===== config.mk =====
export PLATFORM = asap7
export DESIGN_NAME = ipif_axi_lite_regs
export DESIGN_NICKNAME = d
export VERILOG_FILES = /design/src/rtl/ipif_pkg.sv /design/src/rtl/ipif_axi_lite_regs.sv
export SDC_FILE = /design/constraint.sdc
export NUM_CORES = 1
export LEC_CHECK = 0
export BUFFER_PORTS_ARGS = -buffer_cell BUFx2_ASAP7_75t_R
export CAP_MARGIN = 20
export CORE_ASPECT_RATIO = 0.75
export CORE_MARGIN = 1
export CORE_UTILIZATION = 44
export CORNER = WC
export DETAILED_ROUTE_END_ITERATION = 10
export PLACE_DENSITY_LB_ADDON = 0.3
export REMOVE_ABC_BUFFERS = 1
export SYNTH_ARGS = -nofsm -noshare
export SYNTH_HDL_FRONTEND = slang
export SYNTH_SLANG_ARGS = --single-unit

===== constraint.sdc =====
# times in ps, capacitances in fF
create_clock -name bus_clk -period 1065 [get_ports bus_clk]
set_input_delay 106.5 -clock bus_clk [delete_from_list [all_inputs] [get_ports bus_clk]]
set_output_delay 106.5 -clock bus_clk [all_outputs]
set_load 0.5 [all_outputs]

===== src/rtl/ipif_pkg.sv =====
// Shared types and helpers for the IPIF AXI4-Lite register bank.
// Holds response codes, the read/write FSM states and the byte-strobe merge.
package ipif_pkg;

  localparam logic [1:0] RESP_OKAY   = 2'b00;
  localparam logic [1:0] RESP_SLVERR = 2'b10;

  // Widest data bus supported; narrower buses zero-extend into the merge helper.
  localparam int MAX_W = 64;

  typedef enum logic {W_IDLE, W_RESP} wr_state_t;
  typedef enum logic {R_IDLE, R_DATA} rd_state_t;

  function automatic logic [MAX_W-1:0] strb_merge(input logic [MAX_W-1:0]   old,
                                                  input logic [MAX_W-1:0]   wdata,
                                                  input logic [MAX_W/8-1:0] wstrb);
    logic [MAX_W-1:0] res;
    res = old;
    for (int b = 0; b < MAX_W/8; b++) begin
      if (wstrb[b]) res[b*8 +: 8] = wdata[b*8 +: 8];
    end
    return res;
  endfunction

endpackage


===== src/rtl/ipif_axi_lite_regs.sv =====
// AXI4-Lite slave register bank: N_REG control words out on params_from_bus,
// read-only words sourced from params_to_bus, one-cycle write strobes per register.
module ipif_axi_lite_regs
  import ipif_pkg::*;
#(
  parameter int C_S_AXI_DATA_WIDTH = 32,
  parameter int C_S_AXI_ADDR_WIDTH = 8,
  parameter int N_REG              = 2,
  parameter logic [N_REG*C_S_AXI_DATA_WIDTH-1:0] REG_RESET = '0,
  parameter logic [N_REG-1:0] RO_MASK = '0
) (
  input  logic                                  bus_clk,
  input  logic                                  bus_rst,
  input  logic [C_S_AXI_ADDR_WIDTH-1:0]         s_axi_awaddr,
  input  logic                                  s_axi_awvalid,
  output logic                                  s_axi_awready,
  input  logic [C_S_AXI_DATA_WIDTH-1:0]         s_axi_wdata,
  input  logic [C_S_AXI_DATA_WIDTH/8-1:0]       s_axi_wstrb,
  input  logic                                  s_axi_wvalid,
  output logic                                  s_axi_wready,
  output logic [1:0]                            s_axi_bresp,
  output logic                                  s_axi_bvalid,
  input  logic                                  s_axi_bready,
  input  logic [C_S_AXI_ADDR_WIDTH-1:0]         s_axi_araddr,
  input  logic                                  s_axi_arvalid,
  output logic                                  s_axi_arready,
  output logic [C_S_AXI_DATA_WIDTH-1:0]         s_axi_rdata,
  output logic [1:0]                            s_axi_rresp,
  output logic                                  s_axi_rvalid,
  input  logic                                  s_axi_rready,
  output logic [N_REG*C_S_AXI_DATA_WIDTH-1:0]   params_from_bus,
  input  logic [N_REG*C_S_AXI_DATA_WIDTH-1:0]   params_to_bus,
  output logic [N_REG-1:0]                      wr_pulse
);

  localparam int W        = C_S_AXI_DATA_WIDTH;
  localparam int AW       = C_S_AXI_ADDR_WIDTH;
  localparam int ADDR_LSB = $clog2(W/8);

  // Keeps all readies low until the first edge after reset is released.
  logic init_q;

  logic            aw_held_q, aw_held_d;
  logic [AW-1:0]   awaddr_q, awaddr_d;
  logic            w_held_q, w_held_d;
  logic [W-1:0]    wdata_q, wdata_d;
  logic [W/8-1:0]  wstrb_q, wstrb_d;
  wr_state_t       wr_state_q, wr_state_d;
  logic [1:0]      bresp_q, bresp_d;
  logic [N_REG-1:0] wr_pulse_q, wr_pulse_d;
  logic [N_REG*W-1:0] regs_q, regs_d;

  rd_state_t       rd_state_q, rd_state_d;
  logic [W-1:0]    rdata_q, rdata_d;
  logic [1:0]      rresp_q, rresp_d;

  logic            aw_fire, w_fire, ar_fire;
  logic [AW-1:0]   c_addr, widx, ridx;
  logic [W-1:0]    c_wdata;
  logic [W/8-1:0]  c_wstrb;

  assign s_axi_bvalid    = (wr_state_q == W_RESP);
  assign s_axi_rvalid    = (rd_state_q == R_DATA);
  assign s_axi_awready   = init_q && !aw_held_q && !s_axi_bvalid;
  assign s_axi_wready    = init_q && !w_held_q && !s_axi_bvalid;
  assign s_axi_arready   = init_q && (rd_state_q == R_IDLE);
  assign s_axi_bresp     = bresp_q;
  assign s_axi_rdata     = rdata_q;
  assign s_axi_rresp     = rresp_q;
  assign params_from_bus = regs_q;
  assign wr_pulse        = wr_pulse_q;

  assign aw_fire = s_axi_awvalid && s_axi_awready;
  assign w_fire  = s_axi_wvalid && s_axi_wready;
  assign ar_fire = s_axi_arvalid && s_axi_arready;

  // A channel arriving this cycle is used directly, so same-cycle AW+W commits at once.
  assign c_addr  = aw_held_q ? awaddr_q : s_axi_awaddr;
  assign c_wdata = w_held_q ? wdata_q : s_axi_wdata;
  assign c_wstrb = w_held_q ? wstrb_q : s_axi_wstrb;
  assign widx    = c_addr >> ADDR_LSB;
  assign ridx    = s_axi_araddr >> ADDR_LSB;

  always_comb begin
    aw_held_d  = aw_held_q;
    awaddr_d   = awaddr_q;
    w_held_d   = w_held_q;
    wdata_d    = wdata_q;
    wstrb_d    = wstrb_q;
    wr_state_d = wr_state_q;
    bresp_d    = bresp_q;
    wr_pulse_d = '0;
    regs_d     = regs_q;
    if (aw_fire) begin
      aw_held_d = 1'b1;
      awaddr_d  = s_axi_awaddr;
    end
    if (w_fire) begin
      w_held_d = 1'b1;
      wdata_d  = s_axi_wdata;
      wstrb_d  = s_axi_wstrb;
    end
    case (wr_state_q)
      W_IDLE: begin
        if ((aw_held_q || aw_fire) && (w_held_q || w_fire)) begin
          aw_held_d  = 1'b0;
          w_held_d   = 1'b0;
          wr_state_d = W_RESP;
          bresp_d    = RESP_SLVERR;
          for (int i = 0; i < N_REG; i++) begin
            if (32'(widx) == i) begin
              bresp_d = RESP_OKAY;
              if (!RO_MASK[i]) begin
                regs_d[i*W +: W] = W'(strb_merge(MAX_W'(regs_q[i*W +: W]), MAX_W'(c_wdata),
                                                 (MAX_W/8)'(c_wstrb)));
                wr_pulse_d[i]    = 1'b1;
              end
            end
          end
        end
      end
      W_RESP: if (s_axi_bready) wr_state_d = W_IDLE;
    endcase
  end

  // Read data is sampled from regs_q, so a read racing a commit sees the old value.
  always_comb begin
    rd_state_d = rd_state_q;
    rdata_d    = rdata_q;
    rresp_d    = rresp_q;
    case (rd_state_q)
      R_IDLE: begin
        if (ar_fire) begin
          rd_state_d = R_DATA;
          rdata_d    = '0;
          rresp_d    = RESP_SLVERR;
          for (int i = 0; i < N_REG; i++) begin
            if (32'(ridx) == i) begin
              rresp_d = RESP_OKAY;
              rdata_d = RO_MASK[i] ? params_to_bus[i*W +: W] : regs_q[i*W +: W];
            end
          end
        end
      end
      R_DATA: if (s_axi_rready) rd_state_d = R_IDLE;
    endcase
  end

  always_ff @(posedge bus_clk or posedge bus_rst) begin
    if (bus_rst) begin
      init_q     <= 1'b0;
      aw_held_q  <= 1'b0;
      awaddr_q   <= '0;
      w_held_q   <= 1'b0;
      wdata_q    <= '0;
      wstrb_q    <= '0;
      wr_state_q <= W_IDLE;
      bresp_q    <= RESP_OKAY;
      wr_pulse_q <= '0;
      regs_q     <= REG_RESET;
      rd_state_q <= R_IDLE;
      rdata_q    <= '0;
      rresp_q    <= RESP_OKAY;
    end else begin
      init_q     <= 1'b1;
      aw_held_q  <= aw_held_d;
      awaddr_q   <= awaddr_d;
      w_held_q   <= w_held_d;
      wdata_q    <= wdata_d;
      wstrb_q    <= wstrb_d;
      wr_state_q <= wr_state_d;
      bresp_q    <= bresp_d;
      wr_pulse_q <= wr_pulse_d;
      regs_q     <= regs_d;
      rd_state_q <= rd_state_d;
      rdata_q    <= rdata_d;
      rresp_q    <= rresp_d;
    end
  end

endmodule

**Yosys cells after proc, flatten, opt, wreduce, memory -nomap -nowiden**

Index checks and enable logic that the tools add are counted.

- Register bits: 151
- Input bits: 123
- Output and inout port bits: 107
- Logic and storage cells: 75

- Eq/ne operators: 2
- Reductions and logical operators: 26
- Bitwise gates (word level): 2
- Muxes and demuxes: 25

Operators by type and width:

| operator | count |
|---|---|
| $mux 32 | 3 |
| $reduce_and 4->1 | 8 |
| $logic_not 8->1 | 2 |
| $eq 6x1->1 const B | 2 |
| $mux 1 | 12 |
| $mux 2 | 6 |
| $logic_and 1x1->1 | 9 |
| $mux 8 | 1 |
| $mux 4 | 1 |
| $pmux 1 s2 | 2 |
| $reduce_and 2->1 | 2 |
| $logic_not 1->1 | 3 |
| $logic_or 1x1->1 | 2 |
| $not 1->1 | 2 |

**Depth between registers and ports, before layout**

Gate-level depths: netlist of run 1.

- Depth after elaboration: 8
- Gate-level depth with buffers: 8
- Gate-level depth less buffers: 5

**Least setup slack after synthesis of run 1**

No wires, ideal clock.

- Path kind: register -> register
- Start: reg aw_held_q
- End: reg regs_q[32] (netlist: params_from_bus[32])
- Data arrival time: 376.5 ps
- Period minus slack after synthesis: 415.2 ps
- Library setup time: 38.8 ps
- Setup slack: 649.8 ps
- Cell stages (with the launch flop): 8
- Data required time: 1026.2 ps
- Path buffers: 2
- Cells stage by stage: DFFASRHQNx1 -> INVx4 -> NOR2x1 -> AO21x1 -> BUFx3 -> BUFx2 -> OR5x1 -> OAI21x1

- Word-level cells in the longest chain between the ends: 7

RTL lines:

| item | RTL line | text |
|---|---|---|
| from (decl) | ipif_axi_lite_regs.sv:43 | `logic aw_held_q, aw_held_d;` |
| from (signal assigned) | ipif_axi_lite_regs.sv:166 | `aw_held_q <= aw_held_d;` |
| $logic_not 1->1 | ipif_axi_lite_regs.sv:64 | `assign s_axi_awready = init_q && !aw_held_q && !s_axi_bvalid;` |
| $logic_and 1x1->1 (2 in series) | ipif_axi_lite_regs.sv:64 |  |
| $logic_and 1x1->1 | ipif_axi_lite_regs.sv:73 | `assign aw_fire = s_axi_awvalid && s_axi_awready;` |
| $logic_or 1x1->1 | ipif_axi_lite_regs.sv:105 | `if ((aw_held_q \|\| aw_fire) && (w_held_q \|\| w_fire)) begin` |
| $logic_and 1x1->1 | ipif_axi_lite_regs.sv:105 |  |
| $reduce_and 4->1 (no source line) (*) | -- |  |
| to (signal assigned) | ipif_axi_lite_regs.sv:174 | `regs_q <= regs_d;` |
| to (decl) | ipif_axi_lite_regs.sv:51 | `logic [N_REG*W-1:0] regs_q, regs_d;` |

Mark *: on every way between the ends. The rest lies on a longest branch, timed or not.
A chain may end at the register's enable or synchronous reset.

**Final worst setup path of run 1**

- Start: reg w_held_q
- End: reg regs_q[42] (netlist: params_from_bus[42])

- Word-level cells in the longest chain between the ends: 7

RTL lines:

| item | RTL line | text |
|---|---|---|
| from (decl) | ipif_axi_lite_regs.sv:45 | `logic w_held_q, w_held_d;` |
| from (signal assigned) | ipif_axi_lite_regs.sv:168 | `w_held_q <= w_held_d;` |
| $logic_not 1->1 | ipif_axi_lite_regs.sv:65 | `assign s_axi_wready = init_q && !w_held_q && !s_axi_bvalid;` |
| $logic_and 1x1->1 (2 in series) | ipif_axi_lite_regs.sv:65 |  |
| $logic_and 1x1->1 | ipif_axi_lite_regs.sv:74 | `assign w_fire = s_axi_wvalid && s_axi_wready;` |
| $logic_or 1x1->1 | ipif_axi_lite_regs.sv:105 |  |
| $logic_and 1x1->1 | ipif_axi_lite_regs.sv:105 |  |
| $reduce_and 4->1 (no source line) | -- |  |

Several ways; a longest one is shown, not always the timed one.

==> results.toml, run 1 <==
[synth]
ys_warn_count = 1
async_flop_share_pct = 100
synth.most_common_cell = "DFFASRHQNx1"
postSynthAreaPerCell_um2 = 0.148
netlist_area_um2 = 111
netlist_top_cells_count = "DFFASRHQNx1, INVx1, NAND2x1"
synth_cell_types = 30
ys_seq_area_share_pct = 50.0
ys_ff_latch = 147
yosys.area.top_type = "DFFASRHQNx1"
synthFlopType = "DFFASRHQNx1"
synthCells = 752
synth_area_leaders = "DFFASRHQNx1, OAI21x1, OR5x1, NAND2x1, OA21x2"
yosysTopAreaCellShare_pct = 50.0

[clock_tree]
postCtsSetupRepairBufs = 0
cts-root-buf = "BUFx4"
cts.sinks = 147
cts_buffers = 17
tritoncts = "built"
cts.clk_slew.worst_paths_ps = 26
clockBufferDepth = 2
htree_levels = 4
clk_latency_ps = 126
cts_resized = 0

[final_layout]
antenna_cells = 0
nets = 1147
stdcell_count = 1137
area_growth_pct = 19.4
drive_gt1_share_pct = 30.9

[placement]
placed_cells = 1103
place_ws_ps = 338
dp_hpwl_um = 1680
io_buffers = 159
finalWeightedCongestion = 0.538

[timing]
worst_slew_pin_slew_ps = 255
finalSetupViolCount = 0
finalClockSkew_ps = 9.17
period_share_pct = 69.6
timing_hold_violations_final = 0
drv_slew = 0
fmax_mhz = 1350
fin_ws_ps = 323
period_needed_ps = 742
finalSetupTns_ps = 0
slew_headroom_pct = 20.3
rsz0062_at_grt = "false"

[floorplan]
die_x_um = 20.4
core_um2 = 247
num_rows = 50
die_area_um2 = 322
die_h_um = 15.8
start_util_pct = 45.1
pin_count = 230

[critical_path]
max_stage_delay_ps = 167
startpoint_type = "flop"
crit_path_end_kind = "flop"
slowest_stage = "DFFASRHQNx1"
worst-r2r-cell-count = 6
crit_chain = "INVx4, OAI22x1, AO211x2, BUFx2, OR5x1, OA21x2"
worstPathBufferInverterCount = 2
crit_cells = 6
worstSetupPathType = "flop to flop"
crit_fanout = 41
r2r_slack_ps = 323
crit_required_ps = 1156
worst-endpoint-arrival_ps = 833
crit_family = "compound AO/OA/AOI/OAI gates"

[detailed_routing]
first_pass_iters = 4
post_drt_wl_per_cell_um = 2.23
wl_m2_um = 958
ant_nets = 0
via_count = 8225
drt_iter0_drc = 264
drc = 0
wl_um = 2530
m4_length_um = 329
route.m3.wl_um = 1160
vias_per_cell = 7.23

[global_route]
grt_pass1_vias = 7438
track_usage_pct = 9.68
grt_max_degree = 74
overflow = 0
grt_pass1_wl_um = 3920

[min_path]
min_path_cells = 3
hold_class = "primary input to flop"

[power]
power.density_mw_per_mm2 = 3660
p_leak_uw = 1.38
power_uw = 487
ir_drop_mv = 1.21

[flow_run]
drv_cap = 0

[run_status]
status = "finished, final reports clean"
[state kept, by name, summed over array words and instances (netlist names)]
| name | cells |
|---|---|
| params_from_bus | 64 |
| s_axi_rdata | 32 |
| wdata_q | 32 |
| awaddr_q | 6 |
| wstrb_q | 4 |
| wr_pulse | 2 |
| aw_held_q | 1 |
| init_q | 1 |
| s_axi_bresp | 1 |
| s_axi_bvalid | 1 |
| s_axi_rresp | 1 |
| s_axi_rvalid | 1 |
| w_held_q | 1 |
[routing by layer]
layer,track usage [%],share of wire (%),vias up
M3,18.0,46,611
M6,0,0,0
M4,3.23,13,97
M5,2.58,3.4,2
M2,23.9,38,4551
M1,-,-,2964
M7,0,0,-
[final timing paths]
path	start	endpoint
setup / recovery	w_held_q	params_from_bus[42]
hold / removal	s_axi_rready	s_axi_rvalid
setup reg to reg	w_held_q	params_from_bus[42]
hold reg to reg	s_axi_rdata[17]	s_axi_rdata[17]
max in group asynchronous	bus_rst	awaddr_q[6]
min in group asynchronous	bus_rst	s_axi_rdata[3]
[layout make-up]
| class | count | area, um^2 |
|---|---|---|
| Clock inverter | 10 | 0.875 |
| Multi-Input combinational cell | 429 | 45.3 |
| Sequential cell | 147 | 55.7 |
| Fill cell | 1333 | 114 |
| Timing Repair Buffer | 171 | 12.6 |
| Inverter | 108 | 4.90 |
| Clock buffer | 22 | 4.13 |
| Tap cell | 100 | 2.92 |
| Tie cell | 150 | 6.56 |
[metrics by stage]
stage	hold WS, ps	instance area [um^2]	utilization [%]
final	13.7	133	53.8
after global routing	4.70	133	53.8
after global placement	82.3	128	51.8
after CTS	10.2	133	53.8
after detailed placement	82.9	128	51.8
after floorplan	79.6	112	-
[worst register-to-register path, stage by stage, from the launching register on]
cell         delay [ps]
DFFASRHQNx1         167
INVx4               113
OAI22x1              77
AO211x2             142
BUFx2               120
OR5x1                56
OA21x2               32
[kinds of logic (layout without fill, tap and decap cells)]
| kind of cell | count (synthesis) | in the layout | share of synthesized area [%] |
|---|---|---|---|
| buf+inv | 174 | 311 | 9.26 |
| other cells | 2 | 150 | 0.0785 |
| compound gates | 220 | 220 | 22.2 |
| flops | 147 | 147 | 50.0 |
| simple gates | 209 | 209 | 18.4 |
[report_power, final]
part	internal [uW]	leakage [uW]	switching [uW]
logic	78.0	0.915	97.4
clock network	66.0	0.0983	52.0
registers	159	0.370	32.6
total	304	1.38	182
[cell usage in the layout (no fill, tap or decap), types with 37 or more instances in the layout]
master / instances
INVx1: 102
OA21x2: 67
AND2x2: 38
BUFx2: 168
OAI21x1: 74
NAND2x1: 80
TIEHIx1: 148
OR5x1: 64
AO21x1: 37
DFFASRHQNx1: 147
[what timing repair did]
item | CTS | global route
setup endpoints to repair | 0 | 0
hold endpoints to repair | 2 | 0
hold buffers | 2 | 0
Power figures use the tool's default switching activity.
==> run 2, diff against run 1 <==
clock period = 748 ps   (was 1065 ps; I/O delays follow)
==> run 2 against run 1 <==
Effect of this change:
- non-clock buffer count up 50
- clock skew up 0.49 ps
- clock power up 40%
- utilization grew 1.5 points
- worst hold slack lost 3.1 ps
- register-to-register slack lost 120 ps
- via count up 2.0%
- largest cell class unchanged
==> results.toml, run 2 (same netlist as run 1, synthesis figures left out) <==
[clock_tree]
postCtsSetupRepairBufs = 0
cts-root-buf = "BUFx4"
tritoncts = "built"
clk_latency_ps = 126
cts_buffers = 17
clockBufferDepth = 2
cts.sinks = 147
htree_levels = 4
cts.clk_slew.worst_paths_ps = 24

[power]
internal-power_uw = 433
power.density_mw_per_mm2 = 5080
ir_drop_mv = 2.19
p_switching_uw = 260
p_sw_share_pct = 37.4
combPwrFrac_pct = 37.5
clock_power_share_pct = 23.7
power.share.sequential_pct = 38.8
p_leak_uw = 1.43

[flow_run]
drv_cap = 0

[final_layout]
stdcell_count = 1187
nets = 1197
largest_register_ffs = 64
final-seq-area_um2 = 55.7
layout_commonest_cell = "BUFx2"
n_fill_cell = 1394
layout_common_cells = "BUFx2, TIEHIx1, DFFASRHQNx1, INVx1, NAND2x1"
area_growth_pct = 22.7
drive_gt1_share_pct = 34.0
antenna_cells = 0
final_util_pct = 55.3
multi_input_area_um2 = 45.3

[detailed_routing]
first_pass_iters = 4
vias_per_cell = 7.07
wl_m2_um = 972
m4_length_um = 287
post_drt_wl_per_cell_um = 2.16
drt_iter0_drc = 181
ant_nets = 0
via_count = 8392
drc = 0
wl_um = 2560
route.m3.wl_um = 1220

[run_status]
status = "finished, final reports clean"

[global_route]
overflow = 0
track_usage_pct = 9.91
gr-usage-m4_pct = 3.02
grt.m2_usage_pct = 23.5
top_usage_layer = "M2"
grt_pass1_vias = 7804
grt_pass1_wl_um = 4020
grt_max_degree = 67
grt.m3_usage_pct = 19.5

[placement]
dp_hpwl_um = 1710
place_ws_ps = 212
io_buffers = 159
placed_cells = 1106
finalWeightedCongestion = 0.535

[critical_path]
worst-endpoint-arrival_ps = 634
worstSetupPathType = "flop to flop"
startpoint_type = "flop"
crit_fanout = 53
crit_path_end_kind = "flop"
crit_required_ps = 836

[timing]
worst_slew_pin_slew_ps = 263
period_needed_ps = 545
fin_ws_ps = 203
finalSetupViolCount = 0
finalClockSkew_ps = 9.66
timing_hold_violations_final = 0
finalSetupTns_ps = 0
rsz0062_at_grt = "false"
drv_slew = 0
fmax_mhz = 1830
period_share_pct = 72.9
slew_headroom_pct = 17.9

[floorplan]
num_rows = 50
core_um2 = 247
die_x_um = 20.4
pin_count = 230
die_h_um = 15.8
die_area_um2 = 322
start_util_pct = 45.1

[min_path]
hold_class = "primary input to flop"
run 2: power groups by stage:
stage	clock, uW	sequential, uW	combinational [uW]
detailed placement	0	273	256
global placement	0	272	253
CTS	166	270	261
finish	165	269	260
floorplan	0	271	194
global route	172	273	276
run 2: repair_timing:
item                                    in CTS  in global routing
hold endpoints to repair                    90                  1
gates resized for setup                      0                  0
hold buffers                                48                  1
endpoints found under the setup margin       0                  0
run 2: worst max-delay path: stages, from the launching register on:
cell and delay [ps]:
DFFASRHQNx1 119, INVx4 40, OAI22x1 41, AO211x2 124, BUFx2 86, OR5x1 78
OAI21x1 16
run 2: cell type report:
class | instances | share of cell area (%)
Timing Repair Buffer | 221 | 12.0
Tie cell | 150 | 4.80
Tap cell | 100 | 2.13
Clock inverter | 11 | 0.682
Multi-Input combinational cell | 429 | 33.1
Sequential cell | 147 | 40.8
Inverter | 108 | 3.58
Clock buffer | 21 | 2.87
run 2: through the flow:
step | hold slack (ps) | power, uW | instance area, um^2
after global routing | 2.75 | 720 | 137
final | 10.6 | 694 | 137
after floorplan | 67.3 | 465 | 112
after global placement | 82.0 | 525 | 128
after CTS | 2.54 | 696 | 137
after detailed placement | 83.0 | 529 | 128
run 2: worst paths after layout:
path	startpoint	to	slack (ps)	cells past startpoint
min	s_axi_wdata[8]	wdata_q[8]	11	3
min reg2reg	s_axi_rdata[3]	s_axi_rdata[3]	83	1
min in group asynchronous	bus_rst	s_axi_rdata[28]	18	3
max in group asynchronous	bus_rst	params_from_bus[51]	544	4
max	aw_held_q	params_from_bus[63]	203	6
max reg2reg	aw_held_q	params_from_bus[63]	203	6
run 2: per-layer routing:
layer / part of all wire, % / up-vias
M5: 3.3 / 0
M1: - / 3064
M4: 11 / 99
M7: 0 / -
M2: 38 / 4693
M6: 0 / 0
M3: 48 / 536
==> run 3, diff against run 2 <==
clock period = 560 ps   (was 748 ps; I/O delays follow)
==> run 3 against run 2 <==
Effect of this change:
- critical path depth did not move
- global-route usage is essentially flat
- flip-flop and latch count unchanged
==> results.toml, run 3 (same netlist as run 1, synthesis figures left out) <==
[critical_path]
crit_path_end_kind = "flop"
crit_chain = "INVx4, NOR2x1, AO21x2, BUFx2, OR5x1, OA21x2"
slowest_stage = "DFFASRHQNx1"
startpoint_type = "flop"
crit_fanout = 34
worst-endpoint-arrival_ps = 597
max_stage_delay_ps = 118
crit_required_ps = 674
worstSetupPathType = "flop to flop"

[placement]
dp_hpwl_um = 1690
placed_cells = 1113
place_ws_ps = 85.4
finalWeightedCongestion = 0.535
io_buffers = 159

[timing]
rsz0062_at_grt = "false"
fin_ws_ps = 76.8
whs_ps = 7.53
period_share_pct = 86.3
timing_hold_violations_final = 0
worst_slew_pin_slew_ps = 256
finalSetupViolCount = 0
finalClockSkew_ps = 9.16
drv_slew = 0
slew_headroom_pct = 20.1
period_needed_ps = 483
fmax_mhz = 2070

[final_layout]
stdcell_count = 1238
drive_gt1_share_pct = 37.0
multi_input_area_um2 = 45.3
antenna_cells = 0
largest_register_ffs = 64
n_fill_cell = 1328
area_growth_pct = 26.5
nets = 1248
final-seq-area_um2 = 55.7
layout_commonest_cell = "BUFx2"
layout_common_cells = "BUFx2, TIEHIx1, DFFASRHQNx1, INVx1, NAND2x1"

[floorplan]
die_area_um2 = 322
die_h_um = 15.8
core_um2 = 247
pin_count = 230
die_x_um = 20.4
num_rows = 50
start_util_pct = 45.1

[power]
ir_drop_mv = 2.84
p_leak_uw = 1.49
power_uw = 943
power.density_mw_per_mm2 = 6690

[detailed_routing]
first_pass_iters = 4
ant_nets = 0
via_count = 8577
post_drt_wl_per_cell_um = 2.08
drc = 0
wl_um = 2570
vias_per_cell = 6.93
drt_iter0_drc = 180

[global_route]
grt_pass1_vias = 7891
track_usage_pct = 9.95
overflow = 0
grt_pass1_wl_um = 4050
grt_max_degree = 67

[clock_tree]
cts_resized = 0
cts.sinks = 147
cts-root-buf = "BUFx4"
cts.clk_slew.worst_paths_ps = 25
postCtsSetupRepairBufs = 0
clockBufferDepth = 2
htree_levels = 4
clk_latency_ps = 126
tritoncts = "built"
cts_buffers = 17

[run_status]
status = "finished, final reports clean"

[flow_run]
drv_cap = 0

[min_path]
hold_class = "primary input to flop"
-- run 3: changes by cell type in the layout (fill, tap and decap cells not counted), moves of 2 or more --
| cell | before | now |
|---|---|---|
| BUFx2 | 215 | 261 |
| BUFx5 | 2 | 5 |
| BUFx6f | 3 | 5 |
| BUFx8 | 0 | 3 |
| INVx3 | 6 | 2 |
| INVx4 | 5 | 9 |
-- run 3: timing repair --
item | CTS | global route
hold buffers | 93 | 0
setup endpoints to repair | 0 | 0
endpoints found under the hold margin | 156 | 0
-- run 3: worst max-delay path, delay by kind of cell (launching register included) --
kind / cells / cell delay (ps)
AOI/OAI and AO/OA: 2 / 137
DFF: 1 / 118
buffers and inverters: 2 / 107
and+or+nand+nor: 2 / 105
-- run 3: stage by stage --
step | instance area, um^2 | setup TNS, ps | util (%)
floorplan | 112 | -47850 | -
global placement | 129 | 0 | 52.2
detailed placement | 129 | 0 | 52.2
CTS | 141 | 0 | 57.0
global route | 141 | 0 | 57.0
finish | 141 | 0 | 57.0
-- run 3: path summary, 6_finish.rpt --
path	from	endpoint	slack (ps)	cells past startpoint
max	aw_held_q	params_from_bus[40]	77	6
min	s_axi_arvalid	s_axi_rvalid	8	5
max reg2reg	aw_held_q	params_from_bus[40]	77	6
min reg2reg	s_axi_rdata[28]	s_axi_rdata[28]	82	1
max in group asynchronous	bus_rst	params_from_bus[51]	368	4
min in group asynchronous	bus_rst	s_axi_rresp[1]	12	3
-- run 3: cell type report --
cell class | count | area share, %
Tie cell | 150 | 4.66
Timing Repair Buffer | 272 | 14.5
Multi-Input combinational cell | 429 | 32.2
Sequential cell | 147 | 39.5
Tap cell | 100 | 2.07
Clock inverter | 10 | 0.631
Inverter | 108 | 3.48
Clock buffer | 22 | 2.96
-- run 3: metal layers --
metal | vias up | global-route usage [%] | wire length, um
M6 | 0 | 0 | 0
M7 | - | 0 | 0
M5 | 0 | 2.62 | 83
M3 | 590 | 19.4 | 1220
M4 | 96 | 3.13 | 298
M1 | 3166 | - | -
M2 | 4725 | 23.7 | 966
-- run 3: power breakdown --
part | internal [uW] | leakage, uW | total (uW) | switching [uW]
sequential | 303 | 0.370 | 360 | 56.7
combinational | 162 | 1.03 | 357 | 194
clock | 127 | 0.0991 | 226 | 98.9
total | 592 | 1.49 | 943 | 350
